`config.mk`:
```
export PLATFORM = ihp-sg13g2
export DESIGN_NAME = counter_30_0_reader
export DESIGN_NICKNAME = d
export VERILOG_FILES = /design/src/rtl/counter_30_0_reader.sv
export SDC_FILE = /design/constraint.sdc
export NUM_CORES = 1
export LEC_CHECK = 0
export ABC_AREA = 1
export BUFFER_PORTS_ARGS = -buffer_cell sg13g2_buf_2
export CORE_ASPECT_RATIO = 0.75
export CORE_MARGIN = 25
export CORE_UTILIZATION = 40
export CTS_CLUSTER_SIZE = 4
export DETAILED_ROUTE_END_ITERATION = 6
export PLACE_DENSITY_LB_ADDON = 0.08
export SYNTH_ARGS = -nofsm -noshare
export SYNTH_HDL_FRONTEND = slang
export SYNTH_SLANG_ARGS = --single-unit
```
`constraint.sdc`:
```
create_clock -name clock -period 1.8 [get_ports clock]
set_clock_uncertainty 0.05 [all_clocks]
set_input_delay 0.18 -clock clock [delete_from_list [all_inputs] [get_ports clock]]
set_output_delay 0.18 -clock clock [all_outputs]
set_load 0.02 [all_outputs]
```
`src/rtl/counter_30_0_reader.sv`:
```
// Snapshot reader for the counter_30_0 BCD outputs.
// Synchronizes a raw button, takes a double-sampled snapshot of {tens,units},
// validates and converts it to binary, and monitors the count for expiry at 00.
// Ports:
//   clock, reset_n       rising-edge clock, asynchronous active-low reset
//   button               raw asynchronous capture request
//   tens, units          counter BCD digits
//   clear_expired        drops the sticky expired flag
//   value                last valid snapshot in binary
//   snapshot_valid       a valid snapshot has been taken since reset
//   done                 one-cycle pulse at the end of each capture attempt
//   error, error_code    result of the last attempt (01 BCD, 10 range, 11 unstable)
//   busy                 capture FSM not idle
//   expired              sticky: counter seen at 00 on two consecutive cycles
module counter_30_0_reader #(
    parameter int unsigned SYNC_STAGES = 2,
    parameter int unsigned MAX_VALUE   = 30,
    parameter int unsigned MAX_RETRY   = 3
) (
    input  logic       clock,
    input  logic       reset_n,
    input  logic       button,
    input  logic [1:0] tens,
    input  logic [3:0] units,
    input  logic       clear_expired,
    output logic [4:0] value,
    output logic       snapshot_valid,
    output logic       done,
    output logic       error,
    output logic [1:0] error_code,
    output logic       busy,
    output logic       expired
);

    localparam int unsigned SNAP_W  = 6;
    localparam int unsigned VALUE_W = 5;
    localparam int unsigned RETRY_W = (MAX_RETRY > 2) ? $clog2(MAX_RETRY) : 1;

    localparam logic [1:0] CODE_NONE     = 2'b00;
    localparam logic [1:0] CODE_BCD      = 2'b01;
    localparam logic [1:0] CODE_RANGE    = 2'b10;
    localparam logic [1:0] CODE_UNSTABLE = 2'b11;

    typedef enum logic [1:0] {
        IDLE    = 2'd0,
        SAMPLE  = 2'd1,
        COMPARE = 2'd2,
        CONVERT = 2'd3
    } state_t;

    state_t                 state_q;
    state_t                 state_d;

    logic [SYNC_STAGES-1:0] sync_q;
    logic                   sync_prev_q;
    logic                   press_q;

    logic [SNAP_W-1:0]      snap;
    logic [SNAP_W-1:0]      s_a_q;
    logic [SNAP_W-1:0]      s_a_d;
    logic [SNAP_W-1:0]      s_a_sum;
    logic [RETRY_W-1:0]     retry_q;
    logic [RETRY_W-1:0]     retry_d;

    logic [VALUE_W-1:0]     value_d;
    logic                   valid_d;
    logic                   done_d;
    logic                   error_d;
    logic [1:0]             code_d;

    logic                   zero_now;
    logic                   zero_seen_q;

    assign snap     = {tens, units};
    assign zero_now = (snap == '0);
    assign s_a_sum  = SNAP_W'(s_a_q[5:4]) * SNAP_W'(10) + SNAP_W'(s_a_q[3:0]);

    // Button synchronizer and rising-edge press pulse; the chain resets high
    // so a button held through reset never looks like a new press.
    always_ff @(posedge clock or negedge reset_n) begin
        if (!reset_n) begin
            sync_q      <= '1;
            sync_prev_q <= 1'b1;
            press_q     <= 1'b0;
        end else begin
            sync_q      <= {sync_q[SYNC_STAGES-2:0], button};
            sync_prev_q <= sync_q[SYNC_STAGES-1];
            press_q     <= sync_q[SYNC_STAGES-1] & ~sync_prev_q;
        end
    end

    // FSM state register
    always_ff @(posedge clock or negedge reset_n) begin
        if (!reset_n) begin
            state_q <= IDLE;
        end else begin
            state_q <= state_d;
        end
    end

    // Next-state logic
    always_comb begin
        state_d = state_q;
        case (state_q)
            IDLE:    if (press_q) state_d = SAMPLE;
            SAMPLE:  state_d = COMPARE;
            COMPARE: begin
                if (snap == s_a_q) begin
                    state_d = CONVERT;
                end else if (retry_q == RETRY_W'(MAX_RETRY - 1)) begin
                    state_d = IDLE;
                end else begin
                    state_d = SAMPLE;
                end
            end
            CONVERT: state_d = IDLE;
            default: state_d = IDLE;
        endcase
    end

    // Datapath and output next values
    always_comb begin
        s_a_d   = s_a_q;
        retry_d = retry_q;
        value_d = value;
        valid_d = snapshot_valid;
        error_d = error;
        code_d  = error_code;
        done_d  = 1'b0;
        case (state_q)
            IDLE: begin
                if (press_q) retry_d = '0;
            end
            SAMPLE: begin
                s_a_d = snap;
            end
            COMPARE: begin
                if (snap != s_a_q) begin
                    if (retry_q == RETRY_W'(MAX_RETRY - 1)) begin
                        error_d = 1'b1;
                        code_d  = CODE_UNSTABLE;
                        done_d  = 1'b1;
                    end else begin
                        retry_d = retry_q + RETRY_W'(1);
                    end
                end
            end
            CONVERT: begin
                done_d = 1'b1;
                // BCD validity takes priority over the range check
                if (s_a_q[3:0] > 4'd9) begin
                    error_d = 1'b1;
                    code_d  = CODE_BCD;
                end else if (s_a_sum > SNAP_W'(MAX_VALUE)) begin
                    error_d = 1'b1;
                    code_d  = CODE_RANGE;
                end else begin
                    value_d = VALUE_W'(s_a_sum);
                    valid_d = 1'b1;
                    error_d = 1'b0;
                    code_d  = CODE_NONE;
                end
            end
            default: ;
        endcase
    end

    // Registered outputs and datapath; busy follows the next state so it is
    // high exactly while the FSM is out of IDLE.
    always_ff @(posedge clock or negedge reset_n) begin
        if (!reset_n) begin
            s_a_q          <= '0;
            retry_q        <= '0;
            value          <= '0;
            snapshot_valid <= 1'b0;
            done           <= 1'b0;
            error          <= 1'b0;
            error_code     <= CODE_NONE;
            busy           <= 1'b0;
        end else begin
            s_a_q          <= s_a_d;
            retry_q        <= retry_d;
            value          <= value_d;
            snapshot_valid <= valid_d;
            done           <= done_d;
            error          <= error_d;
            error_code     <= code_d;
            busy           <= (state_d != IDLE);
        end
    end

    // Expiry monitor, independent of the FSM; a set beats a same-cycle clear.
    always_ff @(posedge clock or negedge reset_n) begin
        if (!reset_n) begin
            zero_seen_q <= 1'b0;
            expired     <= 1'b0;
        end else begin
            zero_seen_q <= zero_now;
            expired     <= (zero_seen_q & zero_now) | (expired & ~clear_expired);
        end
    end

endmodule

```
==> results of run 1 <==
-- state kept, by name (all words and copies together), names as in the netlist, 2 cells and up --
signal      flops
value           5
state_q         2
sync_q          2
error_code      2
s_a_q           6
retry_q         2
-- cells by family (layout without fill, tap and decap cells) --
| group | Yosys count | after routing | synth area share |
|---|---|---|---|
| flip-flops | 27 | 27 | 0.570 |
| buffers and inverters | 23 | 52 | 0.0642 |
| AND/OR/NAND/NOR | 68 | 68 | 0.249 |
| XOR/XNOR | 6 | 6 | 0.0376 |
| AO/OA/AOI/OAI | 19 | 19 | 0.0790 |
-- stage by stage --
stage | util | cell area (sq um)
2_1_floorplan | - | 2320
3_3_place_gp | 0.447 | 2510
3_5_place_dp | 0.447 | 2510
4_1_cts | 0.461 | 2590
5_1_grt | 0.461 | 2590
6_report | 0.461 | 2590
-- worst min-delay path by stage --
stage                               end  depth (start not counted)
floorplan           sync_q[1]$_DFF_PN1_                          0
global placement    sync_q[1]$_DFF_PN1_                          0
detailed placement  sync_q[1]$_DFF_PN1_                          0
CTS                 sync_q[0]$_DFF_PN1_                          2
finish              sync_q[0]$_DFF_PN1_                          2
global route        sync_q[0]$_DFF_PN1_                          2
-- cell usage in the layout (no fill, tap or decap), types with 3 or more instances in the layout --
master,n
nor2_1,6
nand2_1,33
buf_4,5
nand4_1,6
nor2b_1,3
buf_2,21
o21ai_1,12
xor2_1,3
a21oi_1,5
xnor2_1,3
nand2_2,3
buf_1,5
inv_1,20
dfrbpq_1,27
nand3_1,7
-- cell type report --
class                           instances  area share
Sequential cell                        27       0.512
Multi-Input combinational cell         93       0.328
Timing Repair Buffer                   26      0.0877
Inverter                               20      0.0428
Clock buffer                            5      0.0281
Clock inverter                          1     0.00211
-- synth_stat cells --
cell type	number
a21oi_1	5
a221oi_1	2
and2_1	2
buf_1	2
buf_8	1
dfrbpq_1	27
inv_1	19
inv_2	1
nand2_1	33
nand2_2	3
nand2b_1	2
nand3_1	7
nand3b_1	1
nand4_1	6
nor2_1	6
nor2_2	2
nor2b_1	3
nor3_1	2
nor3_2	1
o21ai_1	12
xnor2_1	3
xor2_1	3
-- routing by layer --
metal	wire (microns)	vias up	global-route usage
Metal1	-	540	-
Metal2	1840	436	0.0755
Metal3	2080	8	0.0655
Metal4	30	0	0
Metal5	0	-	0
-- critical path, delay by kind of cell (launching register included) --
| kind | cells | cell delay [ps] |
|---|---|---|
| flip-flops | 1 | 270 |
| AO/OA/AOI/OAI | 1 | 130 |
| AND/OR/NAND/NOR | 8 | 710 |
-- power breakdown --
part / switching [mW] / internal, mW
combinational: 0.383 / 0.246
clock: 0.126 / 0.104
sequential: 0.109 / 1.08
==> impl_metrics.yaml, run 1 <==
timing:
  setup_viol: 0
  fin_ws_ps: 524
  min_period_ps: 1280
  fmax_mhz: 784
  fin_crit_sh: 0.709
  drv_fanout: 0
  rsz0062_at_grt: "false"
  finalHoldViolCount: 0
  holdWs_ps: 35.8
  slew_headroom: 0.901
  worstMarginPinSlew_ps: 249
  maxSlewViolCount: 0
  tns_ps: 0
setup_path:
  cp.required_ps: 1830
  r2r_cells: 9
  crit_slowest_cell: "dfrbpq_1"
  cp.arrival_ps: 1310
  worstReg2RegEnd: "value[3]$_DFFE_PN0P_"
  endpoint_kind: "register"
  startpoint_type: "register"
  path_cells: "nand2_2 -> o21ai_1 -> nand2_2 -> nand2_1 -> nor2b_1 -> nand2_2 -> nand3_1 -> nand2_1 -> nand2_1"
  timing.rr.start: "s_a_q[4]$_DFFE_PN0P_"
  reg2reg_slack_ps: 520
  path_class: "register to register"
  max_stage_delay_ps: 270
  crit_end: "value[3]$_DFFE_PN0P_"
  worstPathMaxFanout: 7
  setup.worst_path.start: "s_a_q[4]$_DFFE_PN0P_"
cts:
  htreeDepth: 2
  postCtsSetupBuffers: 0
  cts_tree: "built"
  cts_buffer_depth: 2
  clock_latency_ps: 200
  cts_buffers: 5
  cts_sinks: 27
  ctsHoldBuffers: 0
  cts_resized: 0
  root_buffer: "buf_4"
  clk_pin_slew_ps: 50
routing:
  drtAntennaViolNets: 0
  dr.pass1.iters: 4
  via_count: 984
  drt-initial-drc-count: 43
  wl_mm: 3.95
  drc: 0
  routedWlPerCell_microns: 23.0
  viasPerCell: 5.72
layout:
  final_cells: 172
  diodes: 0
  register_area_sq_um: 1320
  fin_nets: 183
  drive_gt1_frac: 0.192
  fillers: 347
  multi_input_area_sq_um: 847
  syn_to_final_growth_pct: 11.5
die:
  taps: 0
  start_util: 0.413
  die_h_microns: 116
  die-area_sq_um: 16000
  design.core.area_sq_um: 5610
  ios: 22
  floorplan.rows: 17
  fp.dieW_microns: 138
global_routing:
  grt_max_degree: 9
  grt_pass1_wl_mm: 6.39
  grt_pass1_vias: 1069
  antenna_found_initial: 0
  grt_usage: 0.0351
  gr-total-overflow: 0
placement:
  dp_slack_ps: 539
  dp.cells: 166
  gp_congestion: 0.497
  hpwl_mm: 3.16
  portBuffers: 21
synthesis:
  syn_area_sq_um: 2320
  syn_inst: 143
  syn_nets: 153
  synth_top_area_cell: "dfrbpq_1"
  synth.distinct_cells: 22
  synth_area_leaders: "dfrbpq_1 (57%), nand2_1 (10%), o21ai_1 (4.7%)"
  yosysSeqAreaShare: 0.570
  ys_ff_latch: 27
  synth_top_area_share: 0.570
  avgSynthCellArea_sq_um: 16.2
  yosys_warnings: 1
pwr:
  power_density_nw_per_um2: 794
  finalPower_mw: 2.05
  leakagePower_nw: 199
  vdd_drop_max_v: 0.00899
run:
  cap_violations: 0
worst_hold_path:
  hold_path_class: "input pin to register"
  holdCritStartpoint: "button"
status:
  status: "finished, final reports clean"
Note: power is estimated with default switching activity, not from simulation.
==> run 2, diff against run 1 <==
==> constraint.sdc (replaced) <==
create_clock -name clock -period 1.2 [get_ports clock]
set_clock_uncertainty 0.05 [all_clocks]
set_input_delay 0.12 -clock clock [delete_from_list [all_inputs] [get_ports clock]]
set_output_delay 0.12 -clock clock [all_outputs]
set_load 0.02 [all_outputs]
==> impl_metrics.yaml, run 2 (synthesized netlist as in run 1, its figures left out) <==
setup_path:
  path_class: "register to register"
  cp.required_ps: 1220
  timing.rr.start: "s_a_q[5]$_DFFE_PN0P_"
  cp_num_buf_inv: 1
  r2r_cells: 8
  worst-path-stages: 8
  crit_family: "simple AND/OR/NAND/NOR gates"
  cp.arrival_ps: 1130
  setup.worst_path.start: "s_a_q[5]$_DFFE_PN0P_"
  max_stage_delay_ps: 240
  endpoint_kind: "register"
  reg2reg_slack_ps: 100
  worstPathMaxFanout: 7
  path_cells: "xnor2_1 -> nor3_2 -> nor2b_2 -> nand2_2 -> nand3_1 -> buf_4 -> nand2_1 -> nand2_1"
  crit_slowest_cell: "dfrbpq_2"
  startpoint_type: "register"
  cp_common_cell: "nand2_1"
global_routing:
  antenna_found_initial: 0
  grt_usage: 0.0349
  gr-total-overflow: 0
  grt_pass1_vias: 1131
  grt_pass1_wl_mm: 6.36
  grt_max_degree: 9
pwr:
  power_density_nw_per_um2: 1160
  finalPower_mw: 3.19
  leakagePower_nw: 190
  vdd_drop_max_v: 0.0159
cts:
  cts_buffers: 5
  cts_buffer_depth: 2
  clk_pin_slew_ps: 50
  cts_sinks: 27
  root_buffer: "buf_4"
  htreeDepth: 2
  clock_latency_ps: 190
  cts_tree: "built"
timing:
  fin_crit_sh: 0.919
  min_period_ps: 1100
  drv_fanout: 0
  maxSlewViolCount: 0
  tns_ps: 0
  fmax_mhz: 907
  slew_headroom: 0.925
  finalHoldViolCount: 0
  worstMarginPinSlew_ps: 189
  rsz0062_at_grt: "false"
  setup_viol: 0
die:
  ios: 22
  floorplan.rows: 17
  start_util: 0.413
  design.core.area_sq_um: 5610
  die_h_microns: 116
  taps: 0
  die-area_sq_um: 16000
  fp.dieW_microns: 138
layout:
  drive_gt1_frac: 0.234
  register_area_sq_um: 1330
  reg_top3: "s_a_q x6, value x5"
  layout_commonest_cell: "nand2_1"
  multi_input_area_sq_um: 858
  fillers: 346
  fin_area_sq_um: 2750
  diodes: 0
  max_flop_register: "s_a_q"
  largest_reg_flops: 6
  layout_common_cells: "nand2_1 (31), dfrbpq_1 (22), buf_2 (21)"
  syn_to_final_growth_pct: 18.5
  fin_nets: 199
worst_hold_path:
  hold_depth: 2
  holdCritStartpoint: "clear_expired"
  hold_path_class: "input pin to register"
placement:
  portBuffers: 21
  gp_congestion: 0.490
  postPlaceCellArea_sq_um: 2570
  hpwl_mm: 3.14
routing:
  drc: 0
  drt-initial-drc-count: 44
  via_count: 1045
  drtAntennaViolNets: 0
  wl_mm: 4.00
  routedWlPerCell_microns: 21.3
  dr.pass1.iters: 4
  viasPerCell: 5.56
run:
  cap_violations: 0
status:
  status: "finished, final reports clean"
## run 2: through the flow
stage                     hold slack (ps)   util  worst slack (ps)  std cells
final                                18.3  0.489              97.0        188
after global routing                 13.2  0.489              5.75        188
after CTS                            10.6  0.480              37.3        184
after detailed placement              134  0.457              16.9        174
after global placement                135  0.457              25.8        174
after floorplan                       121      -               109        143
## run 2: layout make-up
class,count,area share
multi-input combinational,93,0.312
timing repair buffer,42,0.133
clock buffer,5,0.0264
inverter,20,0.0410
clock inverter,1,0.00198
sequential,27,0.485
## run 2: metal layers
layer,GRT usage,wire length (microns)
Metal2,0.0727,1790
Metal5,0,5
Metal4,0,76
Metal3,0.0671,2130
## run 2: what timing repair did
action                                  CTS  global route
endpoints found under the setup margin    3             8
pin swaps                                 0             3
hold buffers                              1             0
setup buffers                             3             4
resized for setup                         0             9
hold endpoints to repair                  1             0
## run 2: worst paths after layout
kind,to
setup / recovery,value[1]$_DFFE_PN0P_
max in group asynchronous,retry_q[1]$_DFFE_PN0P_
hold / removal,expired$_DFF_PN0_
min in group asynchronous,value[2]$_DFFE_PN0P_
hold reg to reg,sync_q[1]$_DFF_PN1_
setup reg to reg,value[1]$_DFFE_PN0P_
## run 2: power breakdown
| group | switching, mW | total [mW] | internal, mW |
|---|---|---|---|
| clock network | 0.181 | 0.338 | 0.157 |
| registers | 0.147 | 1.79 | 1.64 |
| logic | 0.625 | 1.06 | 0.438 |
## run 2: worst register-to-register path, stage by stage, from the launching register on
cell	delay, ps
dfrbpq_2	240
xnor2_1	140
nor3_2	110
nor2b_2	130
nand2_2	60
nand3_1	50
buf_4	110
nand2_1	50
nand2_1	40
==> run 3, diff against run 2 <==
--- a/config.mk
+++ b/config.mk
@@ -5,7 +5,6 @@
 export SDC_FILE = /design/constraint.sdc
 export NUM_CORES = 1
 export LEC_CHECK = 0
-export ABC_AREA = 1
 export BUFFER_PORTS_ARGS = -buffer_cell sg13g2_buf_2
 export CORE_ASPECT_RATIO = 0.75
 export CORE_MARGIN = 25
==> impl_metrics.yaml, run 3 <==
status:
  status: "finished, final reports clean"
synthesis:
  synth.distinct_cells: 28
  synth.area.mux_share: 0.0772
  synth.most_common_cell: "dfrbpq_1"
  ys_ff_latch: 27
  syn_area_sq_um: 2350
  synth_xor_area_frac: 0.0680
  synth_commonest_cells: "dfrbpq_1 (27), o21ai_1 (13), mux2_1 (10), xor2_1 (9)"
  yosys_warnings: 1
  synth_top_area_share: 0.563
  ys.flop_type: "dfrbpq_1"
  synth-simple-area-share: 0.134
  syn_nets: 124
  synth_area_leaders: "dfrbpq_1 (56%), mux2_1 (7.7%), xor2_1 (5.6%)"
  syn_inst: 114
  synth_top_area_cell: "dfrbpq_1"
  avgSynthCellArea_sq_um: 20.6
  synth-compound-area-share: 0.0803
  yosysSeqAreaShare: 0.563
  synth_comb_area_leader: "simple AND/OR/NAND/NOR gates"
routing:
  viasPerCell: 6.01
  dr.pass1.iters: 4
  wl_metal4_microns: 18
  wl_mm: 3.95
  wl_metal3_mm: 1.91
  via_count: 883
  metal2_length_mm: 2.02
  drtAntennaViolNets: 0
  drt-initial-drc-count: 47
  routedWlPerCell_microns: 26.8
  drc: 0
layout:
  largest_reg_flops: 6
  syn_to_final_growth_pct: 9.65
  fillers: 335
  layout_commonest_cell: "dfrbpq_1"
  fin_area_sq_um: 2580
  fin_nets: 158
  utilization: 0.456
  diodes: 0
  max_flop_register: "s_a_q"
  drive_gt1_frac: 0.190
  reg_top3: "s_a_q x6, value x5"
  layout_common_cells: "dfrbpq_1 (27), buf_2 (22), o21ai_1 (13)"
  final_cells: 147
pwr:
  vdd_drop_max_v: 0.00578
  internal_power_mw: 2.31
  leakagePower_nw: 204
  swShare: 0.280
  power_density_nw_per_um2: 1250
  pwr-share-comb: 0.316
  finalPower_mw: 3.21
  power_switching_uw: 897
  clock_power_share: 0.107
  p_seq_frac: 0.576
timing:
  worstMarginPinSlew_ps: 243
  fmax_mhz: 912
  setup_viol: 0
  fin_crit_sh: 0.914
  slew_headroom: 0.903
  maxSlewViolCount: 0
  finalHoldViolCount: 0
  rsz0062_at_grt: "false"
  tns_ps: 0
  min_period_ps: 1100
  drv_fanout: 0
setup_path:
  path_class: "register to register"
  timing.rr.start: "s_a_q[3]$_DFFE_PN0P_"
  path_cells: "buf_1 -> o21ai_1 -> o21ai_1 -> buf_2 -> mux2_1"
  cp.arrival_ps: 1130
  worstReg2RegEnd: "value[0]$_DFFE_PN0P_"
  cp.required_ps: 1240
  worstPathMaxFanout: 7
  cp_num_buf_inv: 2
  r2r_cells: 5
  cp_common_cell: "o21ai_1"
  endpoint_kind: "register"
  reg2reg_slack_ps: 100
  startpoint_type: "register"
  max_stage_delay_ps: 250
  crit_family: "buffers and inverters"
  crit_slowest_cell: "dfrbpq_1"
  worst-path-stages: 5
cts:
  root_buffer: "buf_4"
  clock_latency_ps: 200
  cts_buffers: 5
  htreeDepth: 2
  cts_tree: "built"
  cts_buffer_depth: 2
  cts_sinks: 27
  clk_pin_slew_ps: 50
  cts_resized: 0
worst_hold_path:
  hold_depth: 2
  min_to: "zero_seen_q$_DFF_PN0_"
  hold_path_class: "input pin to register"
  holdCritStartpoint: "units[0]"
global_routing:
  gr-total-overflow: 0
  grt_pass1_wl_mm: 6.42
  grt_max_degree: 9
  antenna_found_initial: 0
  grt_pass1_vias: 991
  grt_usage: 0.0353
die:
  start_util: 0.416
  taps: 0
  die_h_microns: 116
  die-area_sq_um: 16100
  ios: 22
  floorplan.rows: 17
  design.core.area_sq_um: 5640
  fp.dieW_microns: 139
placement:
  hpwl_mm: 3.07
  portBuffers: 21
  gp_congestion: 0.489
  postPlaceCellArea_sq_um: 2480
  dp.cells: 140
run:
  cap_violations: 0
==> run 3: worst max-delay path by stage <==
stage | startpoint | to
floorplan | s_a_q[2]$_DFFE_PN0P_ | retry_q[1]$_DFFE_PN0P_
global placement | s_a_q[2]$_DFFE_PN0P_ | value[3]$_DFFE_PN0P_
detailed placement | s_a_q[2]$_DFFE_PN0P_ | value[1]$_DFFE_PN0P_
CTS | s_a_q[3]$_DFFE_PN0P_ | value[0]$_DFFE_PN0P_
global route | s_a_q[3]$_DFFE_PN0P_ | value[3]$_DFFE_PN0P_
finish | s_a_q[3]$_DFFE_PN0P_ | value[0]$_DFFE_PN0P_
==> run 3: power groups by stage <==
| stage | clock network (mW) | logic [mW] | registers, mW |
|---|---|---|---|
| 5_1_grt | 0.394 | 1.13 | 1.90 |
| 3_3_place_gp | 0 | 1.01 | 1.87 |
| 4_1_cts | 0.358 | 1.03 | 1.86 |
| 2_1_floorplan | 0 | 0.827 | 1.89 |
| 6_report | 0.344 | 1.02 | 1.85 |
| 3_5_place_dp | 0 | 1.02 | 1.87 |
==> run 3: metrics by stage <==
step                      setup slack, ps  hold WS [ps]
final                                 103          34.7
after global routing                 31.1          31.8
after CTS                             112          36.2
after detailed placement              128           136
after global placement                151           137
after floorplan                       220           121
==> run 3: cells by family (layout without fill, tap and decap cells) <==
logic type / count (synthesis) / in the layout
compound gates: 20 / 20
xor+xnor: 11 / 11
buf+inv: 14 / 47
flops: 27 / 27
mux: 10 / 10
simple gates: 32 / 32
==> run 3: final cells by class <==
type / count / area, sq um / area share
clock buffer: 5 / 72.6 / 0.0282
clock inverter: 1 / 5.44 / 0.00211
sequential: 27 / 1320 / 0.513
multi-input combinational: 73 / 844 / 0.327
timing repair buffer: 33 / 288 / 0.112
inverter: 8 / 43.5 / 0.0169
==> run 3: what timing repair did <==
item / in CTS / in global routing
setup buffers: 0 / 0
hold endpoints to repair: 1 / 0
hold buffers: 1 / 0
==> run 3: routing by layer <==
metal / global-route usage / share of wire / vias up
Metal5: 0 / 0 / -
Metal4: 0 / 0.0046 / 0
Metal3: 0.0601 / 0.48 / 8
Metal2: 0.0834 / 0.51 / 399
Metal1: - / - / 476
